### src/rtl/cyber_player_multi_if.sv
// Press-generator bus: game-running qualifier and per-player difficulty in,
// per-player press pulses and press counters out.
interface cyber_player_multi_if #(
  parameter int N_PLAYERS = 2,
  parameter int DIFF_W    = 9,
  parameter int CNT_W     = 8
);
  logic                          enable;
  logic [N_PLAYERS*DIFF_W-1:0]   difficulty;
  logic [N_PLAYERS-1:0]          press;
  logic [N_PLAYERS*CNT_W-1:0]    press_cnt;

  modport master (output enable, output difficulty, input press, input press_cnt);
  modport slave  (input enable, input difficulty, output press, output press_cnt);
endinterface

### src/rtl/cyber_player_multi.sv
// N independent computer opponents for the tug-of-war game: each player has an
// LFSR, an IDLE/FIRE/COOL press FSM and a saturating press counter.
module cyber_player_multi #(
  parameter int                N_PLAYERS = 2,
  parameter int                LFSR_W    = 10,
  parameter logic [LFSR_W-1:0] TAPS      = 10'b1001000000,
  parameter logic [LFSR_W-1:0] SEED      = 10'h2A5,
  parameter int                DIFF_W    = 9,
  parameter int                COOLDOWN  = 4,
  parameter int                CNT_W     = 8
) (
  input logic                  clk,
  input logic                  reset,
  cyber_player_multi_if.slave  bus
);

  // Counter is at least one bit wide so a COOLDOWN of 0 still elaborates.
  localparam int               CD_W    = (COOLDOWN < 1) ? 1 : $clog2(COOLDOWN + 1);
  localparam logic [CD_W-1:0]  CD_LOAD = CD_W'(COOLDOWN);
  localparam logic [CNT_W-1:0] CNT_MAX = {CNT_W{1'b1}};

  typedef enum logic [1:0] {
    IDLE = 2'd0,
    FIRE = 2'd1,
    COOL = 2'd2
  } state_e;

  state_e               state_q [N_PLAYERS];
  state_e               state_d [N_PLAYERS];
  logic [LFSR_W-1:0]    lfsr_q  [N_PLAYERS];
  logic [LFSR_W-1:0]    lfsr_d  [N_PLAYERS];
  logic [CD_W-1:0]      cd_q    [N_PLAYERS];
  logic [CD_W-1:0]      cd_d    [N_PLAYERS];
  logic [CNT_W-1:0]     cnt_q   [N_PLAYERS];
  logic [CNT_W-1:0]     cnt_d   [N_PLAYERS];
  logic [N_PLAYERS-1:0] press_q;
  logic [N_PLAYERS-1:0] press_d;
  logic [N_PLAYERS-1:0] hit_s;

  function automatic logic [LFSR_W-1:0] seed_of(input int idx);
    logic [LFSR_W-1:0] s;
    s = SEED ^ LFSR_W'(idx + 1);
    if (s == {LFSR_W{1'b0}}) begin
      s = {{(LFSR_W-1){1'b0}}, 1'b1};
    end else begin
      s = s;
    end
    return s;
  endfunction

  // An all-zero register would stick forever, so it is forced back to 1.
  function automatic logic [LFSR_W-1:0] lfsr_next(input logic [LFSR_W-1:0] cur);
    logic [LFSR_W-1:0] n;
    if (cur == {LFSR_W{1'b0}}) begin
      n = {{(LFSR_W-1){1'b0}}, 1'b1};
    end else begin
      n = {cur[LFSR_W-2:0], ^(cur & TAPS)};
    end
    return n;
  endfunction

  // Per-player next state; press_d is the registered decode of entering FIRE
  // so press is high exactly while the player sits in FIRE.
  always_comb begin
    hit_s   = '0;
    press_d = '0;
    for (int i = 0; i < N_PLAYERS; i++) begin
      state_d[i] = state_q[i];
      cd_d[i]    = cd_q[i];
      cnt_d[i]   = cnt_q[i];
      lfsr_d[i]  = lfsr_next(lfsr_q[i]);
      hit_s[i]   = bus.enable && (state_q[i] == IDLE) &&
                   (lfsr_q[i][DIFF_W-1:0] < bus.difficulty[i*DIFF_W +: DIFF_W]);
      case (state_q[i])
        IDLE: begin
          if (hit_s[i]) begin
            state_d[i] = FIRE;
          end else begin
            state_d[i] = IDLE;
          end
        end
        FIRE: begin
          if (COOLDOWN == 0) begin
            state_d[i] = IDLE;
          end else begin
            state_d[i] = COOL;
            cd_d[i]    = CD_LOAD;
          end
        end
        COOL: begin
          cd_d[i] = cd_q[i] - CD_W'(1);
          if (cd_q[i] == CD_W'(1)) begin
            state_d[i] = IDLE;
          end else begin
            state_d[i] = COOL;
          end
        end
        default: begin
          state_d[i] = IDLE;
          cd_d[i]    = {CD_W{1'b0}};
        end
      endcase
      press_d[i] = (state_d[i] == FIRE);
      if (press_d[i] && (cnt_q[i] != CNT_MAX)) begin
        cnt_d[i] = cnt_q[i] + CNT_W'(1);
      end else begin
        cnt_d[i] = cnt_q[i];
      end
    end
  end

  // State, LFSR, cooldown and counter registers with synchronous reset.
  always_ff @(posedge clk) begin
    if (reset) begin
      press_q <= '0;
      for (int i = 0; i < N_PLAYERS; i++) begin
        state_q[i] <= IDLE;
        lfsr_q[i]  <= seed_of(i);
        cd_q[i]    <= {CD_W{1'b0}};
        cnt_q[i]   <= {CNT_W{1'b0}};
      end
    end else begin
      press_q <= press_d;
      for (int i = 0; i < N_PLAYERS; i++) begin
        state_q[i] <= state_d[i];
        lfsr_q[i]  <= lfsr_d[i];
        cd_q[i]    <= cd_d[i];
        cnt_q[i]   <= cnt_d[i];
      end
    end
  end

  assign bus.press = press_q;

  for (genvar g = 0; g < N_PLAYERS; g++) begin : g_cnt
    assign bus.press_cnt[g*CNT_W +: CNT_W] = cnt_q[g];
  end

endmodule

### src/flat_wrapper.sv
// flat-port wrapper written by rule: the top's interface ports become plain ports
module cyber_player_multi_flat 
#(
  parameter int                N_PLAYERS = 2,
  parameter int                LFSR_W    = 10,
  parameter logic [LFSR_W-1:0] TAPS      = 10'b1001000000,
  parameter logic [LFSR_W-1:0] SEED      = 10'h2A5,
  parameter int                DIFF_W    = 9,
  parameter int                COOLDOWN  = 4,
  parameter int                CNT_W     = 8
)
  (clk, reset, bus_enable, bus_difficulty, bus_press, bus_press_cnt);
  cyber_player_multi_if #(.N_PLAYERS(N_PLAYERS), .DIFF_W(DIFF_W), .CNT_W(CNT_W)) bus_i ();
  input logic clk;
  input logic reset;
  input wire logic [$bits(bus_i.enable)-1:0] bus_enable;
  input wire logic [$bits(bus_i.difficulty)-1:0] bus_difficulty;
  output wire logic [$bits(bus_i.press)-1:0] bus_press;
  output wire logic [$bits(bus_i.press_cnt)-1:0] bus_press_cnt;
  assign bus_i.enable = bus_enable;
  assign bus_i.difficulty = bus_difficulty;
  assign bus_press = bus_i.press;
  assign bus_press_cnt = bus_i.press_cnt;
  cyber_player_multi #(.N_PLAYERS(N_PLAYERS), .LFSR_W(LFSR_W), .TAPS(TAPS), .SEED(SEED), .DIFF_W(DIFF_W), .COOLDOWN(COOLDOWN), .CNT_W(CNT_W)) u_core (.clk(clk), .reset(reset), .bus(bus_i));
endmodule
### config.mk
export PLATFORM = ihp-sg13g2
export DESIGN_NAME = cyber_player_multi_flat
export DESIGN_NICKNAME = d
export VERILOG_FILES = /design/src/rtl/cyber_player_multi_if.sv /design/src/rtl/cyber_player_multi.sv /design/src/flat_wrapper.sv
export SDC_FILE = /design/constraint.sdc
export NUM_CORES = 1
export LEC_CHECK = 0
export ABC_CLOCK_PERIOD_IN_PS = 2120
export BUFFER_PORTS_ARGS = -buffer_cell sg13g2_buf_2
export CAP_MARGIN = 40
export CORE_UTILIZATION = 60
export CTS_CLUSTER_SIZE = 7
export DETAILED_ROUTE_END_ITERATION = 16
export PLACE_DENSITY = 0.9
export SLEW_MARGIN = 20
export SYNTH_ARGS = -nofsm -noshare
export SYNTH_HDL_FRONTEND = slang
export SYNTH_SLANG_ARGS = --single-unit
### constraint.sdc
create_clock -name clk -period 2.12 [get_ports clk]
set_input_delay 0.106 -clock clk [delete_from_list [all_inputs] [get_ports clk]]
set_output_delay 0.106 -clock clk [all_outputs]
set_load 0.02 [all_outputs]
==> results of run 1 <==
==> sequential cells by signal, summed over array words and instances (netlist names) <==
register,flops
u_core.state_q,3
u_core.bus.press,1
u_core.cd_q,6
u_core.cnt_q,16
u_core.lfsr_q,20
==> worst paths after layout <==
check                  startpoint  cells past startpoint  slack, ps              endpoint
max          u_core.lfsr_q[0][10]                      7        690   u_core.cnt_q[0][13]
max reg2reg  u_core.lfsr_q[0][10]                      7        690   u_core.cnt_q[0][13]
min reg2reg  u_core.lfsr_q[0][12]                      2        300  u_core.lfsr_q[0][13]
min                         reset                      3        140    u_core.cnt_q[0][2]
==> final cells by class <==
type,count,share of cell area [%]
multi-input combinational,189,36.7
tie,46,6.41
clock inverter,2,0.209
inverter,28,3.03
timing repair buffer,47,7.88
sequential,46,43.3
clock buffer,9,2.51
==> layer usage <==
layer,GRT usage (%),share of wire [%],vias up
Metal1,-,-,1118
Metal2,21.7,61,886
Metal3,9.61,36,49
Metal4,0.0985,2.6,0
Metal5,0,0,-
==> critical path, stage by stage (launching register included) <==
cell and delay (ps):
dfrbpq_1 190, nor2b_1 100, o21ai_1 100, a221oi_1 220
o21ai_1 120, buf_1 160, nor4_1 220, mux2_1 200
==> cells by family after synthesis <==
kind of cell,count (synthesis),share of synthesized area [%]
AO/OA/AOI/OAI,42,10.3
XOR/XNOR,6,1.98
buffers and inverters,37,5.24
flip-flops,46,51.2
multiplexers,10,4.12
other,1,0.165
AND/OR/NAND/NOR,131,26.9
==> cells in the mapped netlist (all sizes together) <==
cell type	count
tiehi	1
nand4	4
nand2b	13
buf	9
or2	10
or4	1
and2	2
xnor2	6
nor3	13
a21o	4
and3	1
o21ai	12
or3	1
nor4	13
mux2	10
a21oi	13
inv	28
nor2b	21
nand3	7
nand3b	1
a221oi	10
dfrbpq	46
a22oi	3
nand2	9
nor2	33
and4	2
==> power by group through the flow <==
stage | logic (uW) | registers, uW | clock network, uW
floorplan | 121 | 1260 | 0
global placement | 163 | 1270 | 0
detailed placement | 171 | 1270 | 0
CTS | 172 | 1250 | 346
global route | 196 | 1260 | 379
finish | 174 | 1250 | 338
==> per-stage QoR <==
stage / util (%) / cell area (um2) / hold WS, ps
2_1_floorplan: - / 4730 / 271
3_3_place_gp: 71.7 / 5060 / 287
3_5_place_dp: 71.7 / 5060 / 284
4_1_cts: 73.7 / 5210 / 130
5_1_grt: 73.7 / 5210 / 119
6_report: 73.7 / 5210 / 135
==> flow_summary.yaml, run 1 <==
timing:
  finalSetupViolCount: 0
  hold_viol: 0
  skew_ps: 5.28
  timing.final.crit_share_pct: 67.3
  rsz0062_at_grt: "no"
  slew_headroom_pct: 85.1
  tns_ps: 0
  fmax_ghz: 0.701
  period_needed_ps: 1430
  maxSlewViolCount: 0
  tightest_slew_ps: 373
  fin_ws_ps: 693
  drv_fanout: 0
pwr:
  comb_power_share_pct: 9.9
  p_leak_uw: 0.140
  ir_worst_vdd_mv: 2.72
  p_int_uw: 1460
  seqPwrFrac_pct: 71.0
  power_density_nw_per_um2: 339
  sw_frac_of_total_pct: 17.6
  fin_total_pwr_uw: 1770
  power.share.clock_pct: 19.1
  power.switching_uw: 311
outcome:
  status: "complete, no violations"
floorplanning:
  start_util_pct: 62.3
  nWellTaps: 0
  die_area_um2: 14600
  core_area_um2: 7070
  die-width_um: 121
  num_io_pins: 39
  row_count: 22
  fp.dieH_um: 121
synthesis:
  syn-instance-count: 273
  yosysTopAreaCell: "dfrbpq_1"
  yosysSeqAreaShare_pct: 51.2
  synth_warnings: 1
  syn_avg_cell_area_um2: 16.1
  synth_area_um2: 4400
  synth_top_area_share_pct: 51.2
  ys_ff_latch: 46
  synth.area.top_cells: "dfrbpq_1, nor2_1, mux2_1"
  ys_types: 30
detailed_routing:
  dr_wl_metal3_mm: 2.68
  ant_nets: 0
  drt-initial-drc-count: 123
  post_drt_via_cell_ratio: 5.59
  wl_metal2_mm: 4.53
  vias: 2053
  dr_wl_metal4_um: 190
  wl_mm: 7.40
  wl_per_cell_um: 20.2
  drtPass1Iterations: 4
  drc: 0
setup_path:
  worst_setup_path_end_kind: "flip-flop"
  worstSetupPathType: "flip-flop to flip-flop"
  cp.required_ps: 2230
  worstPathArrival_ps: 1540
  crit_path_start_kind: "flip-flop"
  path_max_fanout: 8
placed_design:
  dp_slack_ps: 720
  portBuffers: 38
  place.gp.congestion: 0.487
  hpwl_mm: 5.80
  dpl.cell_count: 356
clock_network:
  ctsHoldBuffers: 0
  postCtsSetupRepairBufs: 0
  htreeDepth: 3
  clk-insertion-delay-late_ps: 230
  clockBufferDepth: 2
  clkTransAtPathRegs_ps: 40
  cts_tree: "done"
  cts_buffers: 9
  cts.sinks: 46
  cts_resized: 0
  cts_root_buf: "buf_4"
final_layout:
  antenna_cells: 0
  area_delta_synth_final_pct: 18.3
  multi_input_area_um2: 1910
  seqCellArea_um2: 2250
  final_nets: 388
  fillers: 327
  final_cell_mix: "dfrbpq_1, tiehi, buf_2"
  drive_above_1_share_pct: 13.6
  layoutNonFillerInstCount: 367
grt:
  grt_pass1_vias: 2064
  grt_max_degree: 9
  grt-ovfl-total: 0
  grt_pass1_wl_mm: 12.2
  grtUsageTotal_pct: 7.47
  grt_antenna_before_repair: 0
worst_hold_path:
  min_path_type: "input port to flip-flop"
flow_run:
  drv_cap: 0
(Power assumes the default switching activity.)
==> run 2: changes to the inputs <==
Settings changed: ABC_CLOCK_PERIOD_IN_PS 2120 to 1160, CORE_UTILIZATION 60 to 51, PLACE_DENSITY 0.9 to 0.81.
Clock period 2.12 ns to 1.16 ns, I/O delays scaled along.
==> flow_summary.yaml, run 2 (synthesis gave the netlist of run 1 again) <==
final_layout:
  multi_input_area_um2: 2040
  final_nets: 446
  final_common_cell: "buf_1"
  final_cell_mix: "buf_1, tiehi, buf_2"
  layoutNonFillerInstCount: 425
  largest_register_ffs: 20
  drive_above_1_share_pct: 20.0
  top_register: "u_core.lfsr_q"
  area_delta_synth_final_pct: 32.7
  fillers: 402
  antenna_cells: 0
  fin_area_um2: 5840
  final_core_utilization_pct: 69.8
  seqCellArea_um2: 2260
  reg_top3: "u_core.lfsr_q: 20 flops, u_core.cnt_q: 16 flops, u_core.cd_q: 6 flops"
detailed_routing:
  dr_wl_metal4_um: 349
  wl_per_cell_um: 20.2
  top_layer: "Metal4"
  ant_nets: 0
  drc: 0
  drtPass1Iterations: 4
  dr_wl_metal3_mm: 3.26
  drt-initial-drc-count: 80
  vias: 2272
  post_drt_via_cell_ratio: 5.35
  wl_mm: 8.58
  wl_metal2_mm: 4.97
clock_network:
  clkTransAtPathRegs_ps: 50
  cts.sinks: 46
  cts_root_buf: "buf_4"
  cts_tree: "done"
  htreeDepth: 3
  clk-insertion-delay-late_ps: 230
  clockBufferDepth: 2
  cts_buffers: 9
timing:
  period_needed_ps: 1240
  fmax_ghz: 0.807
  drv_fanout: 0
  skew_ps: 4.72
  maxSlewViolCount: 0
  hold_viol: 0
  timing.final.crit_share_pct: 107
  finalSetupViolCount: 13
  rsz0062_at_grt: "yes"
  holdWs_ps: 111
  slew_headroom_pct: 92.2
  tightest_slew_ps: 195
  fin_ws_ps: -78.8
floorplanning:
  num_io_pins: 39
  die-width_um: 128
  nWellTaps: 0
  start_util_pct: 52.6
  fp.dieH_um: 128
  row_count: 24
  die_area_um2: 16400
  core_area_um2: 8360
grt:
  grt_antenna_before_repair: 0
  grt-ovfl-total: 0
  grt_pass1_vias: 2225
  grt_max_degree: 9
  grt_pass1_wl_mm: 13.3
  grtUsageTotal_pct: 7.28
worst_hold_path:
  worstHoldPathCells: 3
  min_path_type: "input port to flip-flop"
  hp-start: "reset"
flow_run:
  drv_cap: 0
outcome:
  status: "complete, but fails checks"
  violations: "setup timing"
setup_path:
  path_common_cell: "a221oi_1"
  path_buf_inv: 3
  cp.required_ps: 1240
  worstSetupPathType: "flip-flop to flip-flop"
  crit_chain: "inv_2, a221oi_1, a221oi_1, o21ai_1, buf_4, buf_8, and2_1, nor4_2"
  crit_path_start: "u_core.lfsr_q[0][13]"
  worst_setup_path_end_kind: "flip-flop"
  critPathTopFamily: "compound AO/OA/AOI/OAI gates"
  path_max_fanout: 7
  crit_path_start_kind: "flip-flop"
  r2r-start: "u_core.lfsr_q[0][13]"
  crit_cells: 8
  worstPathArrival_ps: 1320
  critPathSlowestCell: "a221oi_1"
  reg2regPathDepth: 8
  cpPeakStageDelay_ps: 210
placed_design:
  hpwl_mm: 6.28
  place.gp.congestion: 0.485
  dpl.cell_count: 393
  portBuffers: 38
  dpl_cell_area_um2: 5350
pwr:
  ir_worst_vdd_mv: 3.53
  power_density_nw_per_um2: 577
  p_leak_uw: 0.188
run 2: changes by cell type in the layout (fill, tap and decap cells not counted), sizes merged:
cell	previous run	this run
buf	56	114
run 2: final cells by class:
| type | instances | area share (%) |
|---|---|---|
| sequential | 46 | 38.7 |
| multi-input combinational | 189 | 34.9 |
| timing repair buffer | 105 | 15.4 |
| tie | 46 | 5.72 |
| inverter | 28 | 2.83 |
| clock buffer | 9 | 2.24 |
| clock inverter | 2 | 0.187 |
run 2: path summary, 6_finish.rpt:
check / end / slack, ps
setup / recovery: u_core.cnt_q[0][14] / -80
hold / removal: u_core.cnt_q[0][15] / 110
setup reg to reg: u_core.cnt_q[0][14] / -80
hold reg to reg: u_core.cnt_q[0][15] / 330
run 2: metal layers:
| metal | track usage, % | vias to the layer above |
|---|---|---|
| Metal1 | - | 1231 |
| Metal4 | 0 | 0 |
| Metal5 | 0 | - |
| Metal2 | 20.7 | 976 |
| Metal3 | 9.76 | 65 |
run 2: repair_timing:
action,in CTS,in global routing
endpoints found under the setup margin,15,17
cloned,0,0
gates resized for setup,22,12
pin swaps,20,25
hold buffers,0,0
setup buffers,7,14
run 2: where the power goes:
part / switching (uW) / internal [uW]
Sequential: 43.3 / 2230
Combinational: 239 / 213
Clock: 353 / 291
Total: 635 / 2730
run 2: worst register-to-register path, delay by kind of cell (launching register included):
kind | cells | stage delay, ps
AOI/OAI and AO/OA | 3 | 400
buffers and inverters | 3 | 260
and+or+nand+nor | 2 | 250
DFF | 1 | 190
run 2: per-stage QoR:
step | setup slack (ps) | power (uW) | setup TNS [ps]
2_1_floorplan | 46.1 | 2530 | 0
3_3_place_gp | -52.0 | 2660 | -249
3_5_place_dp | -89.8 | 2680 | -632
4_1_cts | -28.3 | 3350 | -119
5_1_grt | -162 | 3500 | -1960
6_report | -78.8 | 3370 | -523
==> run 3: changes to the inputs <==
--- a/config.mk
+++ b/config.mk
@@ -7,9 +7,9 @@
 export LEC_CHECK = 0
-export ABC_CLOCK_PERIOD_IN_PS = 1160
+export ABC_CLOCK_PERIOD_IN_PS = 1200
 export BUFFER_PORTS_ARGS = -buffer_cell sg13g2_buf_2
 export CAP_MARGIN = 40
-export CORE_UTILIZATION = 51
+export CORE_UTILIZATION = 57
 export CTS_CLUSTER_SIZE = 7
 export DETAILED_ROUTE_END_ITERATION = 16
-export PLACE_DENSITY = 0.81
+export PLACE_DENSITY = 0.86
 export SLEW_MARGIN = 20
==> constraint.sdc (replaced) <==
create_clock -name clk -period 1.2 [get_ports clk]
set_input_delay 0.06 -clock clk [delete_from_list [all_inputs] [get_ports clk]]
set_output_delay 0.06 -clock clk [all_outputs]
set_load 0.1 [all_outputs]
==> flow_summary.yaml, run 3 (synthesis gave the netlist of run 1 again) <==
timing:
  tightest_slew_ps: 223
  skew_ps: 6.86
  period_needed_ps: 1250
  fmax_ghz: 0.802
  fin_ws_ps: -46.9
  timing.final.crit_share_pct: 104
  slew_headroom_pct: 91.1
  holdWs_ps: 93.1
  finalSetupViolCount: 7
  maxSlewViolCount: 0
  drv_fanout: 0
  hold_viol: 0
  rsz0062_at_grt: "yes"
  tns_ps: -264
setup_path:
  worst_setup_path_end_kind: "flip-flop"
  path_common_cell: "a221oi_1"
  critPathSlowestCell: "a221oi_1"
  cp.required_ps: 1320
  path_max_fanout: 8
  crit_path_start_kind: "flip-flop"
  worstSetupPathType: "flip-flop to flip-flop"
  cpPeakStageDelay_ps: 220
  worstPathArrival_ps: 1360
  crit_chain: "nor2b_2, a221oi_1, a221oi_1, o21ai_1, buf_4, nor4_2, mux2_1"
placed_design:
  dp_slack_ps: -29.0
  place.gp.congestion: 0.492
  portBuffers: 38
  hpwl_mm: 5.98
  dpl_cell_area_um2: 5340
detailed_routing:
  wl_metal2_mm: 4.84
  dr_wl_metal3_mm: 3.34
  drt-initial-drc-count: 148
  wl_per_cell_um: 19.8
  vias: 2332
  wl_mm: 8.42
  ant_nets: 0
  post_drt_via_cell_ratio: 5.49
  drc: 0
  dr_wl_metal4_um: 246
  drtPass1Iterations: 4
final_layout:
  final_common_cell: "buf_1"
  final_cell_mix: "buf_1, tiehi, buf_2"
  fin_area_um2: 5880
  final_nets: 441
  area_delta_synth_final_pct: 33.6
  antenna_cells: 0
  fillers: 285
  top_register: "u_core.lfsr_q"
  drive_above_1_share_pct: 22.8
  reg_top3: "u_core.lfsr_q: 20 flops, u_core.cnt_q: 16 flops, u_core.cd_q: 6 flops"
  largest_register_ffs: 20
clock_network:
  cts_root_buf: "buf_4"
  cts_tree: "done"
  ctsHoldBuffers: 0
  clockBufferDepth: 2
  cts_buffers: 9
  htreeDepth: 3
  cts.sinks: 46
  clkTransAtPathRegs_ps: 50
  clk-insertion-delay-late_ps: 230
pwr:
  power.share.clock_pct: 20.1
  p_leak_uw: 0.124
  power_density_nw_per_um2: 574
  fin_total_pwr_uw: 3380
  ir_worst_vdd_mv: 6.12
  sw_frac_of_total_pct: 20.2
  p_int_uw: 2700
  comb_power_share_pct: 14.4
  seqPwrFrac_pct: 65.5
  power.switching_uw: 682
grt:
  grt_pass1_vias: 2128
  grt_antenna_before_repair: 0
  grtUsageTotal_pct: 7.04
  grt_pass1_wl_mm: 12.4
  grt_max_degree: 9
  grt-ovfl-total: 0
flow_run:
  drv_cap: 0
floorplanning:
  num_io_pins: 39
  row_count: 22
  core_area_um2: 7260
  die-width_um: 123
  nWellTaps: 0
  fp.dieH_um: 123
  start_util_pct: 60.6
  die_area_um2: 15100
outcome:
  violations: "setup timing"
  status: "complete, but fails checks"
worst_hold_path:
  min_path_type: "input port to flip-flop"
-- run 3: cell count changes in the layout (fill, tap and decap cells not counted), moves of 2 or more --
cell	change
dfrbpq_2	+12
inv_2	-2
dfrbpq_1	-12
buf_1	+2
a21oi_2	+2
a21oi_1	-2
buf_2	-3
-- run 3: per-stage QoR --
stage / util [%] / cells
floorplan: - / 318
global placement: 73.5 / 387
detailed placement: 73.5 / 387
CTS: 76.1 / 403
global route: 80.9 / 425
finish: 80.9 / 425
-- run 3: power by group through the flow --
| stage | clock [uW] | sequential (uW) | combinational (uW) |
|---|---|---|---|
| floorplan | 0 | 2280 | 230 |
| global placement | 0 | 2230 | 401 |
| detailed placement | 0 | 2230 | 410 |
| CTS | 692 | 2200 | 414 |
| global route | 752 | 2220 | 533 |
| finish | 679 | 2210 | 487 |
-- run 3: cell type report --
cell class              count  area [um2]  area share (%)
tie cells                  46         334            5.68
flip-flops and latches     46        2280            38.8
clock buffers              14         167            2.84
repair buffers            100         873            14.8
inverters                  28         167            2.84
multi-input cells         189        2050            34.8
clock inverters             2        10.9           0.185
-- run 3: worst paths after layout --
check	start	end	slack, ps	cells after the start
setup reg to reg	u_core.lfsr_q[0][10]	u_core.cnt_q[0][13]	-50	7
setup / recovery	u_core.lfsr_q[0][10]	u_core.cnt_q[0][13]	-50	7
hold / removal	reset	u_core.cnt_q[0][0]	90	3
hold reg to reg	u_core.cnt_q[0][15]	u_core.cnt_q[0][15]	330	2
-- run 3: critical path, delay by kind of cell (launching register included) --
kind / cells / cell delay (ps)
AO/OA/AOI/OAI: 3 / 410
buffers and inverters: 1 / 130
flip-flops: 1 / 190
multiplexers: 1 / 180
AND/OR/NAND/NOR: 2 / 220
-- run 3: timing repair --
action                     in CTS  in global routing
setup endpoints to repair       9                 14
setup buffers                   0                 22
pin swaps                       3                 27
resized for setup               2                 36
-- run 3: metal layers --
layer,global-route usage [%],vias up,part of all wire (%)
Metal1,-,1224,-
Metal2,19.3,1055,57
Metal3,10.1,53,40
Metal4,0,0,2.9
Metal5,0,-,0
